**src/rtl/nios_avalon_st_error_pipe_adapter.sv**
```systemverilog
// Avalon-ST pipeline stage with a two-entry skid buffer that remaps the error
// field (direct or masked OR) and optionally accumulates errors across a packet.
module nios_avalon_st_error_pipe_adapter #(
  parameter int                  DATA_W     = 32,
  parameter int                  EMPTY_W    = 2,
  parameter int                  IN_ERR_W   = 6,
  parameter int                  OUT_ERR_W  = 1,
  parameter int                  ERR_MODE   = 0,
  parameter logic [IN_ERR_W-1:0] ERR_MASK   = '1,
  parameter int                  PKT_STICKY = 0
) (
  input  logic                 clk,
  input  logic                 reset_n,
  output logic                 in_ready,
  input  logic                 in_valid,
  input  logic [DATA_W-1:0]    in_data,
  input  logic [IN_ERR_W-1:0]  in_error,
  input  logic                 in_startofpacket,
  input  logic                 in_endofpacket,
  input  logic [EMPTY_W-1:0]   in_empty,
  input  logic                 out_ready,
  output logic                 out_valid,
  output logic [DATA_W-1:0]    out_data,
  output logic [OUT_ERR_W-1:0] out_error,
  output logic                 out_startofpacket,
  output logic                 out_endofpacket,
  output logic [EMPTY_W-1:0]   out_empty,
  output logic [15:0]          err_beat_count
);

  typedef struct packed {
    logic [DATA_W-1:0]    data;
    logic [OUT_ERR_W-1:0] err;
    logic                 sop;
    logic                 eop;
    logic [EMPTY_W-1:0]   empty;
  } beat_t;

  typedef enum logic [1:0] {S_EMPTY, S_ONE, S_FULL} state_t;

  state_t               state, state_nxt;
  beat_t                main_q, skid_q, in_beat;
  logic [OUT_ERR_W-1:0] mapped, stored, acc;
  logic                 in_acc, out_acc;
  logic                 load_main, load_skid, skid_to_main;
  logic                 err_unused;

  assign in_acc  = in_valid & in_ready;
  assign out_acc = out_valid & out_ready;

  // Input error bits beyond the output width are intentionally dropped in direct mode.
  assign err_unused = ^in_error;

  if (ERR_MODE == 0) begin : g_direct
    for (genvar i = 0; i < OUT_ERR_W; i++) begin : g_bit
      if (i < IN_ERR_W) begin : g_map
        assign mapped[i] = in_error[i];
      end else begin : g_zero
        assign mapped[i] = 1'b0;
      end
    end
  end else begin : g_or
    assign mapped = {OUT_ERR_W{|(in_error & ERR_MASK)}};
  end

  // A start-of-packet beat always restarts accumulation, even without a prior eop.
  assign stored  = (PKT_STICKY != 0 && !in_startofpacket) ? (acc | mapped) : mapped;
  assign in_beat = {in_data, stored, in_startofpacket, in_endofpacket, in_empty};

  always_comb begin
    state_nxt    = state;
    load_main    = 1'b0;
    load_skid    = 1'b0;
    skid_to_main = 1'b0;
    case (state)
      S_EMPTY: if (in_acc) begin
        state_nxt = S_ONE;
        load_main = 1'b1;
      end
      S_ONE: begin
        if (in_acc && !out_acc) begin
          state_nxt = S_FULL;
          load_skid = 1'b1;
        end else if (in_acc && out_acc) begin
          load_main = 1'b1;
        end else if (out_acc) begin
          state_nxt = S_EMPTY;
        end
      end
      S_FULL: if (out_acc) begin
        state_nxt    = S_ONE;
        skid_to_main = 1'b1;
      end
      default: state_nxt = S_EMPTY;
    endcase
  end

  always_ff @(posedge clk) begin
    if (!reset_n) begin
      state          <= S_EMPTY;
      main_q         <= '0;
      skid_q         <= '0;
      acc            <= '0;
      in_ready       <= 1'b0;
      out_valid      <= 1'b0;
      err_beat_count <= '0;
    end else begin
      state     <= state_nxt;
      in_ready  <= (state_nxt != S_FULL);
      out_valid <= (state_nxt != S_EMPTY);
      if (load_main)         main_q <= in_beat;
      else if (skid_to_main) main_q <= skid_q;
      if (load_skid)         skid_q <= in_beat;
      if (in_acc)            acc    <= in_endofpacket ? '0 : stored;
      if (out_acc && (|out_error) && (err_beat_count != 16'hFFFF))
        err_beat_count <= err_beat_count + 16'd1;
    end
  end

  assign out_data          = main_q.data;
  assign out_error         = main_q.err;
  assign out_startofpacket = main_q.sop;
  assign out_endofpacket   = main_q.eop;
  assign out_empty         = main_q.empty;

endmodule

```
**config.mk**
```make
export PLATFORM = asap7
export DESIGN_NAME = nios_avalon_st_error_pipe_adapter
export DESIGN_NICKNAME = d
export VERILOG_FILES = /design/src/rtl/nios_avalon_st_error_pipe_adapter.sv
export SDC_FILE = /design/constraint.sdc
export NUM_CORES = 1
export LEC_CHECK = 0
export BUFFER_PORTS_ARGS = -buffer_cell BUFx4_ASAP7_75t_R
export CORE_AREA = 1 1 14.8 9.6
export CORNER = TC
export DETAILED_ROUTE_END_ITERATION = 8
export DIE_AREA = 0 0 15.8 10.6
export HOLD_SLACK_MARGIN = 2.0
export PLACE_DENSITY_LB_ADDON = 0.12
export SKIP_LAST_GASP = 1
export SYNTH_ARGS = -nofsm -noshare
export SYNTH_HDL_FRONTEND = slang
export SYNTH_SLANG_ARGS = --single-unit
```
**constraint.sdc**
```tcl
# times in ps, capacitances in fF
create_clock -name clk -period 290 [get_ports clk]
set_input_delay 72.5 -clock clk [delete_from_list [all_inputs] [get_ports clk]]
set_output_delay 72.5 -clock clk [all_outputs]
set_load 1 [all_outputs]
```
After elaboration in Yosys (flattened, before gate mapping):

Cells that the tools add are included.

* add/subtract/negate cells: 1
* multiply operators: 0
* divide/modulo/power cells: 0
* order comparisons: 0
* equal/unequal tests: 4
* shift operators: 0
* mux-type cells: 16
* bitwise operators: 2
* reductions and logical operators: 8

Operator list (count)
* 37-bit two-way mux: 2
* 16-bit by 1-bit adder with 16-bit output (second input constant): 1
* 16-bit inequality test (second input constant): 1
* 2-bit two-way mux: 5
* 1-bit two-way mux: 7
* 2-bit one-hot mux with 3 select lines: 1
* 1-bit logical AND: 4
* 2-bit nonzero test: 2
* 1-bit bitwise AND: 2
* 2-bit by 1-bit equality test with 1-bit output (second input constant): 1
* 2-bit equality test (second input constant): 1
* 2-bit zero test: 1
* 2-bit inequality test (second input constant): 1
* 1-bit one-hot mux with 2 select lines: 1
* 1-bit zero test: 1

* bits in registers: 94
* bits in latches: 0
* RAM bits: 0
* ROM bits: 0
* memories: 0

Longest topological paths before layout:

Gate-level depths: netlist of run 1.

* word-level depth: 6
* mapped depth: 7

Worst setup path after synthesis of run 1:

Ideal clock, no wire load.

* path kind: register -> register
* start point: register err_beat_count[0]
* end point: register err_beat_count[14]
* library setup time: 6.8 ps
* data arrival time: 257.7 ps
* data required time: 283.2 ps
* setup slack: 25.6 ps
* cell stages (with the launch flop): 8
* path buffers: 2
* clock period less this slack: 264.4 ps
* cells stage by stage: DFFHQNx1 -> BUFx6f -> OR4x1 -> OR2x2 -> OR3x1 -> BUFx6f -> OR3x1 -> OA211x2

* cells in the longest elaborated chain, start to end: 2

RTL lines
* from (decl): RTL line 28 `output logic [15:0] err_beat_count`
* from (signal assigned): RTL line 116 `err_beat_count <= err_beat_count + 16'd1;`
* branches (longest 2 deep; another with 16-bit by 1-bit adder with 16-bit output)

Parallel ways; which one is timed is not known.
A chain may end at the register's enable or synchronous reset.

Worst setup path after layout of run 1:

* start point: register err_beat_count[7]
* end point: register err_beat_count[14]

Same word-level chain as after synthesis.

==> results of run 1 <==
[how the worst max path moves through the flow]
stage                           start                  to  slack (ps)  cells past startpoint
global route        err_beat_count[7]  err_beat_count[14]           6                      5
floorplan           err_beat_count[0]  err_beat_count[14]          26                      7
finish              err_beat_count[7]  err_beat_count[14]          12                      5
detailed placement          out_ready  err_beat_count[14]           5                      6
global placement            out_ready  err_beat_count[14]           7                      6
CTS                 err_beat_count[7]  err_beat_count[14]          13                      5
[state kept, by name (all words and copies together) (netlist names)]
name and count:
skid_q 37, out_data 32, err_beat_count 16, out_empty 2
state 2, in_ready 1, out_endofpacket 1, out_error 1
out_startofpacket 1, out_valid 1
[area by class of cell]
type	instances	share of cell area, %
Clock buffer	12	2.237
Sequential cell	94	36.57
Multi-Input combinational cell	268	36.22
Inverter	98	5.738
Clock inverter	4	0.3890
Timing Repair Buffer	119	16.44
Tap cell	62	2.412
[power by group through the flow]
stage	clock network [uW]	registers (uW)	logic (uW)
after floorplan	0	431	71.4
final	247	415	112
after global placement	0	431	111
after detailed placement	0	432	112
after CTS	250	415	113
after global routing	262	416	118
[metal layers]
layer  wire length, um  GRT usage (%)  vias up
M1                   -              -     1845
M2                 513          22.11     2369
M3                 526          16.32      253
M4                 129          3.552       63
M5                  43          2.422        0
M6                   0              0        0
M7                   0              0        -
[synth_stat cells (all sizes together) (6+ instances only)]
cell type,number,area (um^2)
DFFHQN,94,27.41
AND3,9,0.7873
OR3,10,0.8894
INV,98,4.301
AO32,38,4.432
OR4,8,0.8165
OA211,39,4.549
OAI21,6,0.6998
NAND2,43,3.762
BUF,36,2.858
AND2,8,0.6998
OA21,41,4.184
NOR2,42,3.674
AO21,7,0.6124
[metrics by stage]
| step | cell area, um^2 | util (%) | setup slack (ps) | power, uW |
|---|---|---|---|---|
| CTS | 74.96 | 65.03 | 13.38 | 777.3 |
| global route | 74.96 | 65.03 | 6.288 | 795.7 |
| finish | 74.96 | 65.03 | 12.07 | 774.0 |
| detailed placement | 72.99 | 63.33 | 5.154 | 543.5 |
| floorplan | 61.70 | - | 25.56 | 502.1 |
| global placement | 72.99 | 63.33 | 6.997 | 542.7 |
[critical path, cell delays in order (launching register included)]
cell and delay, ps:
DFFHQNx1_ASAP7_75t_R 65, OR4x1_ASAP7_75t_R 48, OR2x2_ASAP7_75t_R 32, OR3x1_ASAP7_75t_R 52, OR3x1_ASAP7_75t_R 42, OA211x2_ASAP7_75t_R 34
[cells by family (layout without fill, tap and decap cells)]
logic type | Yosys count | after routing
compound gates | 135 | 135
xor+xnor | 3 | 3
buf+inv | 134 | 233
flops | 94 | 94
simple gates | 130 | 130
==> results.py, run 1 <==
metrics = {
    "pwr": {
        "p_sw_uw": 191.9,
        "power.internal_uw": 582.0,
        "p_clk_share_pct": 31.9,
        "p_per_area_nw_per_um2": 10330,
        "pwr-share-seq_pct": 53.6,
        "power.ir.vdd_worst_uv": 3583,
        "power.share.combinational_pct": 14.5,
        "static_leakage_uw": 0.07737,
        "switching_fraction_pct": 24.79,
    },
    "floorplan": {
        "design.portCount": 101,
        "design.die.area_um2": 167.5,
        "fp.dieH_um": 10.60,
        "initial_utilization_pct": 53.54,
        "core_area_um2": 115.3,
        "row_count": 31,
        "die_x_um": 15.80,
    },
    "sta": {
        "report.final.slew_viol_count": 0,
        "max_slew.worst_pin.slew_ps": 106.1,
        "fin_clk_skew_ps": 4.325,
        "timing.hold.ws_ps": 43.51,
        "grt_setup_unrepaired": "false",
        "setup-tns-final_ps": 0,
        "final.period_utilization_pct": 95.84,
        "finalHoldViolations": 0,
        "worst_slew_slack_as_a_fraction_of_its_limit_pct": 66.84,
        "finalSetupViolCount": 0,
        "final_period_minus_worst_setup_slack_ps": 277.9,
        "maxClockFrequency_mhz": 3598,
    },
    "global_route": {
        "largest_net_degree_at_the_start_of_global_routing": 49,
        "grt_ovf": 0,
        "grt_pass1_vias": 4330,
        "grtUsageTotal_pct": 9.047,
        "grt_first_pass_wirelength_um": 1984,
    },
    "detailed_routing": {
        "drc": 0,
        "drt-initial-drc-count": 109,
        "total_number_of_vias": 4530,
        "avgRoutedWirePerCell_um": 1.846,
        "drt-total-wl_um": 1213,
        "mean_number_of_vias_per_cell": 6.895,
        "drt.antenna.violating_nets": 0,
        "detail_route.first_pass.iterations": 4,
    },
    "final_layout": {
        "proportion_of_layout_cells_with_a_drive_suffix_above_1_pct": 39.16,
        "syn2layout_area_growth_pct": 21.48,
        "nNetsFinal": 636,
        "antenna-diode-count": 0,
        "final_cell_mix": "104 x BUFx4_ASAP7_75t_R, 97 x INVx1_ASAP7_75t_R, 94 x DFFHQNx1_ASAP7_75t_R",
        "layout.cells.most_common": "BUFx4_ASAP7_75t_R",
        "multi_input_area_um2": 27.15,
        "nFillCells": 624,
        "regArea_um2": 27.41,
        "final_cells": 657,
    },
    "yosys": {
        "synthesis.area_per_instance_um2": 0.1244,
        "synth_simple_gate_area_share_pct": 18.97,
        "synth_top_flop_cell": "DFFHQNx1_ASAP7_75t_R",
        "synthXorXnorAreaFrac_pct": 0.7798,
        "synth_compound_area_share_pct": 24.22,
        "synth-adder-area-share_pct": 0,
        "synth_sequential_area_ratio_pct": 44.42,
        "count_of_mapped_cells_out_of_synthesis": 496,
        "postSynth.asyncResetShare_pct": 0,
        "ys_warn_count": 1,
        "synth_fp_nets": 542,
        "synth_register_bits": 94,
        "main_combinational_cell_family_by_area_after_synthesis": "compound AO/OA/AOI/OAI gates",
        "synthDistinctLibCells": 24,
        "synth_area_um2": 61.70,
    },
    "clock_tree": {
        "clkSinkCount": 94,
        "tritoncts": "done",
        "ctsLongestPathBuffers": 2,
        "cts-htree-levels": 3,
        "clockRootBuffer": "BUFx4_ASAP7_75t_R",
        "cts_resized": 0,
        "cts-buffers-inserted": 9,
        "postCtsSetupRepairBufs": 0,
        "cts_hold_repair.buffers": 0,
        "clk_pin_slew_worst_paths_ps": 28,
        "worstSkewPairLatency_ps": 65,
    },
    "placed_design": {
        "numPlacedInstances": 641,
        "place.port_buffers": 95,
        "gp_congestion": 0.5789,
        "post-dp-hpwl_um": 834.5,
    },
    "hold_path": {
        "min-delay-start": "in_data[23]",
        "whs_path_depth": 2,
        "hold_path.class": "input pin to register",
        "timing.hold.worst_endpoint": "skid_q[28]",
    },
    "run": {
        "max_cap_viol_count": 0,
    },
    "critical_path": {
        "reg2reg_from": "err_beat_count[7]",
        "arrival_ps": 340,
        "timing.setup.critical_path_class": "register to register",
        "end_kind": "register",
        "r2r-end": "err_beat_count[14]",
        "cp.required_ps": 352,
        "ff_to_ff_path_depth": 5,
        "crit_path_max_fanout": 7,
        "regToRegSetupSlack_ps": 12,
        "critical_path.startpoint_type": "register",
    },
    "status": {
        "outcome": "finished clean",
    },
}
Note: power is estimated with default switching activity, not from simulation.
==> run 2, diff against run 1 <==
--- a/config.mk
+++ b/config.mk
@@ -5,7 +5,7 @@
 export SDC_FILE = /design/constraint.sdc
 export NUM_CORES = 1
 export LEC_CHECK = 0
-export BUFFER_PORTS_ARGS = -buffer_cell BUFx4_ASAP7_75t_R
+export BUFFER_PORTS_ARGS = -buffer_cell BUFx2_ASAP7_75t_R
 export CORE_AREA = 1 1 14.8 9.6
 export CORNER = TC
 export DETAILED_ROUTE_END_ITERATION = 8
==> run 2 against run 1 <==
Compared with the run above: routed wire length fell by 1.4%; clock power increased by 8.9%; global-route usage fell by 0.19 points; sequential power about the same; clock skew down 0.27 ps; largest power group unchanged; highest routed layer unchanged.
==> results.py, run 2 (synthesized netlist as in run 1, its figures left out) <==
metrics = {
    "clock_tree": {
        "clkSinkCount": 94,
        "postCtsSetupRepairBufs": 0,
        "worstSkewPairLatency_ps": 65,
        "clk_pin_slew_worst_paths_ps": 28,
        "tritoncts": "done",
        "ctsLongestPathBuffers": 2,
        "cts-htree-levels": 3,
        "cts_hold_repair.buffers": 0,
        "clockRootBuffer": "BUFx4_ASAP7_75t_R",
        "cts_resized": 0,
        "cts-buffers-inserted": 9,
    },
    "global_route": {
        "grt_pass1_vias": 4448,
        "grt_ovf": 0,
        "largest_net_degree_at_the_start_of_global_routing": 51,
        "grtUsageTotal_pct": 8.859,
        "grt_first_pass_wirelength_um": 1944,
    },
    "final_layout": {
        "nFillCells": 650,
        "layout.cells.most_common": "INVx1_ASAP7_75t_R",
        "final_cell_mix": "97 x INVx1_ASAP7_75t_R, 95 x BUFx2_ASAP7_75t_R, 94 x DFFHQNx1_ASAP7_75t_R",
        "proportion_of_layout_cells_with_a_drive_suffix_above_1_pct": 39.16,
        "syn2layout_area_growth_pct": 17.34,
        "finalCoreUtilization_pct": 62.82,
        "largest_register_ff_count": 37,
        "final_cells": 657,
        "nNetsFinal": 636,
        "antenna-diode-count": 0,
        "regMostFlops": "skid_q",
    },
    "pwr": {
        "p_clk_share_pct": 34.3,
        "p_per_area_nw_per_um2": 10850,
        "switching_fraction_pct": 24.58,
        "power.ir.vdd_worst_uv": 3857,
        "power.share.combinational_pct": 12.9,
        "p_sw_uw": 193.0,
        "power.total_uw": 785.3,
        "power.internal_uw": 592.2,
        "pwr-share-seq_pct": 52.8,
        "static_leakage_uw": 0.07095,
    },
    "sta": {
        "grt_setup_unrepaired": "false",
        "report.final.slew_viol_count": 0,
        "worst_slew_slack_as_a_fraction_of_its_limit_pct": 73.40,
        "finalHoldViolations": 0,
        "final_period_minus_worst_setup_slack_ps": 273.6,
        "setup-tns-final_ps": 0,
        "finalSetupViolCount": 0,
        "fin_clk_skew_ps": 4.058,
        "final.period_utilization_pct": 94.34,
        "timing.hold.ws_ps": 36.84,
        "maxClockFrequency_mhz": 3655,
        "max_slew.worst_pin.slew_ps": 85.13,
    },
    "hold_path": {
        "hold_path.class": "input pin to register",
    },
    "critical_path": {
        "critical_path.max_stage_delay_ps": 64,
        "cp.required_ps": 355,
        "end_kind": "register",
        "timing.setup.critical_path_class": "register to register",
        "cpLargestDelayFamily": "simple AND/OR/NAND/NOR gates",
        "critical_path.startpoint_type": "register",
        "arrival_ps": 339,
        "crit_path_cell_trace": "OR4x1 -> OR2x2 -> OR3x1 -> BUFx3 -> OR4x1 -> AND3x1",
        "critical_path.slowest_cell": "DFFHQNx1_ASAP7_75t_R",
        "critical_path.most_common_cell": "OR4x1_ASAP7_75t_R",
        "worst-path-buf-inv": 1,
        "crit_path_max_fanout": 5,
    },
    "placed_design": {
        "gp_congestion": 0.5683,
        "post-dp-hpwl_um": 821.1,
        "numPlacedInstances": 641,
        "place.port_buffers": 95,
    },
    "floorplan": {
        "core_area_um2": 115.3,
        "design.portCount": 101,
        "fp.dieH_um": 10.60,
        "initial_utilization_pct": 53.54,
        "design.die.area_um2": 167.5,
        "row_count": 31,
        "die_x_um": 15.80,
    },
    "status": {
        "outcome": "finished clean",
    },
    "detailed_routing": {
        "mean_number_of_vias_per_cell": 6.973,
        "drt.antenna.violating_nets": 0,
        "drc": 0,
        "detail_route.first_pass.iterations": 4,
        "drt-initial-drc-count": 110,
        "avgRoutedWirePerCell_um": 1.820,
        "total_number_of_vias": 4581,
        "drt-total-wl_um": 1196,
    },
    "run": {
        "max_cap_viol_count": 0,
    },
}
-- run 2: metal layers --
layer | up-vias | GRT usage [%] | routed length, um
M1 | 1845 | - | -
M7 | - | 0 | 0
M2 | 2385 | 20.74 | 497
M3 | 286 | 16.58 | 527
M6 | 0 | 0 | 0
M4 | 65 | 3.576 | 124
M5 | 0 | 2.523 | 47
-- run 2: final cells by class --
type	instances	area, um^2	share of cell area, %
clock buffers	13	1.968	2.718
clock inverters	3	0.2187	0.3021
inverters	98	4.301	5.940
multi-input cells	268	27.15	37.50
flip-flops and latches	94	27.41	37.86
well taps	62	1.808	2.497
repair buffers	119	9.550	13.19
-- run 2: worst paths after layout --
path                      startpoint            endpoint  slack (ps)  depth (start not counted)
hold / removal           in_data[12]          skid_q[17]          37                          2
setup reg to reg   err_beat_count[7]  err_beat_count[13]          16                          6
hold reg to reg   err_beat_count[11]  err_beat_count[11]          57                          1
setup / recovery   err_beat_count[7]  err_beat_count[13]          16                          6
-- run 2: power groups by stage --
stage / combinational [uW] / clock, uW / sequential (uW)
floorplan: 71.4 / 0 / 431
global placement: 100 / 0 / 431
detailed placement: 101 / 0 / 432
CTS: 101 / 273 / 415
global route: 106 / 281 / 416
finish: 101 / 269 / 415
-- run 2: metrics by stage --
stage	area (um^2)	setup WS, ps
global route	72.40	9.517
global placement	70.22	11.65
finish	72.40	16.41
floorplan	61.70	25.56
CTS	72.40	18.04
detailed placement	70.22	8.747
==> run 3, diff against run 2 <==
--- a/config.mk
+++ b/config.mk
@@ -6,10 +6,10 @@
 export NUM_CORES = 1
 export LEC_CHECK = 0
 export BUFFER_PORTS_ARGS = -buffer_cell BUFx2_ASAP7_75t_R
-export CORE_AREA = 1 1 14.8 9.6
+export CORE_AREA = 1 1 18.1 11.5
 export CORNER = TC
 export DETAILED_ROUTE_END_ITERATION = 8
-export DIE_AREA = 0 0 15.8 10.6
+export DIE_AREA = 0 0 19.1 12.5
 export HOLD_SLACK_MARGIN = 2.0
 export PLACE_DENSITY_LB_ADDON = 0.12
 export SKIP_LAST_GASP = 1
==> constraint.sdc (replaced) <==
# times in ps, capacitances in fF
create_clock -name clk -period 234 [get_ports clk]
set_input_delay 58.5 -clock clk [delete_from_list [all_inputs] [get_ports clk]]
set_output_delay 58.5 -clock clk [all_outputs]
set_load 1 [all_outputs]
==> run 3 against run 2 <==
Compared with the run above: the flow now finishes with violations (negative setup slack); final cell count grew 11%; non-clock buffer count is 60 higher; clock skew up 0.30 ps; power up 28%; flip-flop and latch count stayed put; maximum frequency increased by 9.3%; worst hold slack lost 16 ps; clock power rose by 18%; cell area is 17% higher; sequential share of layout area fell by 5.5 points; critical path type unchanged; largest cell class is now multi-input gates; highest routed layer unchanged.
==> results.py, run 3 (synthesized netlist as in run 1, its figures left out) <==
metrics = {
    "pwr": {
        "pwr-share-seq_pct": 51.6,
        "power.internal_uw": 745.3,
        "power.share.combinational_pct": 16.7,
        "p_per_area_nw_per_um2": 11860,
        "static_leakage_uw": 0.09678,
        "switching_fraction_pct": 25.80,
        "power.total_uw": 1005,
        "p_sw_uw": 259.1,
        "p_clk_share_pct": 31.7,
        "power.ir.vdd_worst_uv": 3563,
    },
    "sta": {
        "max_slew.worst_pin.slew_ps": 89.17,
        "worst_slew_slack_as_a_fraction_of_its_limit_pct": 72.13,
        "fin_clk_skew_ps": 4.357,
        "final.period_utilization_pct": 107.0,
        "report.final.slew_viol_count": 0,
        "finalHoldViolations": 0,
        "timing.final.ws_setup_ps": -16.43,
        "finalSetupViolCount": 69,
        "grt_setup_unrepaired": "true",
        "timing.hold.ws_ps": 20.97,
        "maxClockFrequency_mhz": 3993,
        "setup-tns-final_ps": -427.2,
        "final_period_minus_worst_setup_slack_ps": 250.4,
    },
    "floorplan": {
        "design.die.area_um2": 238.8,
        "design.portCount": 101,
        "row_count": 38,
        "core_area_um2": 175.1,
        "fp.dieH_um": 12.50,
        "initial_utilization_pct": 35.24,
        "die_x_um": 19.10,
    },
    "clock_tree": {
        "cts-buffers-inserted": 9,
        "tritoncts": "done",
        "ctsLongestPathBuffers": 2,
        "worstSkewPairLatency_ps": 66,
        "clockRootBuffer": "BUFx4_ASAP7_75t_R",
        "cts-htree-levels": 3,
        "clkSinkCount": 94,
        "clk_pin_slew_worst_paths_ps": 29,
    },
    "placed_design": {
        "place.port_buffers": 95,
        "post-dp-hpwl_um": 954.4,
        "numPlacedInstances": 679,
        "gp_congestion": 0.5335,
    },
    "global_route": {
        "grt_ovf": 0,
        "largest_net_degree_at_the_start_of_global_routing": 55,
        "grt_pass1_vias": 4714,
        "grt_first_pass_wirelength_um": 2310,
        "grtUsageTotal_pct": 7.622,
    },
    "status": {
        "failed_checks": "negative setup slack",
        "outcome": "complete, but fails checks",
    },
    "hold_path": {
        "hold_path.class": "input pin to register",
        "min-delay-start": "in_data[26]",
    },
    "detailed_routing": {
        "drt-initial-drc-count": 125,
        "total_number_of_vias": 5007,
        "drt.antenna.violating_nets": 0,
        "avgRoutedWirePerCell_um": 2.056,
        "drt-total-wl_um": 1505,
        "drc": 0,
        "detail_route.first_pass.iterations": 4,
        "mean_number_of_vias_per_cell": 6.840,
    },
    "critical_path": {
        "cpLargestDelayFamily": "simple AND/OR/NAND/NOR gates",
        "critical_path.max_stage_delay_ps": 57,
        "cp.required_ps": 297,
        "critical_path.startpoint_type": "register",
        "crit_path_cell_trace": "OR4x1 -> OR2x2 -> OR3x2 -> OR3x1 -> OA211x2",
        "reg2reg_from": "err_beat_count[5]",
        "end_kind": "register",
        "setup.worst_path.start": "err_beat_count[5]",
        "worst-path-buf-inv": 0,
        "timing.setup.critical_path_class": "register to register",
        "critical_path.slowest_cell": "DFFHQNx1_ASAP7_75t_R",
        "crit_path_max_fanout": 6,
        "arrival_ps": 313,
    },
    "final_layout": {
        "largest_register_ff_count": 37,
        "antenna-diode-count": 0,
        "regMostFlops": "skid_q",
        "final_cell_mix": "94 x DFFHQNx1_ASAP7_75t_R, 79 x INVx1_ASAP7_75t_R, 77 x BUFx2_ASAP7_75t_R",
        "finalCoreUtilization_pct": 48.38,
        "nFillCells": 929,
        "nNetsFinal": 697,
        "final_cells": 732,
        "syn2layout_area_growth_pct": 37.26,
        "proportion_of_layout_cells_with_a_drive_suffix_above_1_pct": 57.93,
        "layout.cells.most_common": "DFFHQNx1_ASAP7_75t_R",
    },
    "run": {
        "max_cap_viol_count": 0,
    },
}
run 3: cell count changes in the layout (fill, tap and decap cells not counted), sizes merged:
| cell | change |
|---|---|
| BUF | +62 |
| INV | -2 |
| OR2 | +1 |
run 3: cell type report:
class,count,area [um^2],area share [%]
Multi-Input combinational cell,269,31.22,36.86
Sequential cell,94,27.41,32.36
Timing Repair Buffer,179,17.26,20.38
Inverter,98,4.578,5.405
Tap cell,76,2.216,2.617
Clock buffer,15,1.939,2.290
Clock inverter,1,0.07290,0.08607
run 3: worst paths after layout:
kind                            slack, ps            endpoint  cells after the start
worst min-delay path                   21          skid_q[31]                      2
worst max register to register        -16  err_beat_count[14]                      5
worst min register to register         75        out_data[15]                      2
worst max-delay path                  -16  err_beat_count[14]                      5
run 3: routing by layer:
metal  GRT usage (%)  vias to the layer above  wire (um)
M5             1.885                        0         50
M4             3.254                       57        133
M1                 -                     1968          -
M3             13.60                      263        644
M6                 0                        0          0
M2             18.58                     2719        677
M7                 0                        -          0
run 3: repair_timing:
action,CTS,global route
resized for setup,66,54
hold buffers,0,0
setup endpoints to repair,102,110
pin swaps,18,18
setup buffers,20,7
gates cloned,5,5
run 3: stage by stage:
step | setup WS (ps) | area, um^2
floorplan | -30.43 | 64.82
global placement | -23.75 | 74.71
finish | -16.43 | 84.70
detailed placement | -24.51 | 74.71
global route | -20.79 | 84.70
CTS | -15.38 | 80.99
run 3: power by group through the flow:
stage               combinational, uW  sequential [uW]  clock (uW)
finish                            168              518         318
global route                      176              520         337
CTS                               158              516         322
detailed placement                140              536           0
global placement                  140              536           0
floorplan                         104              536           0
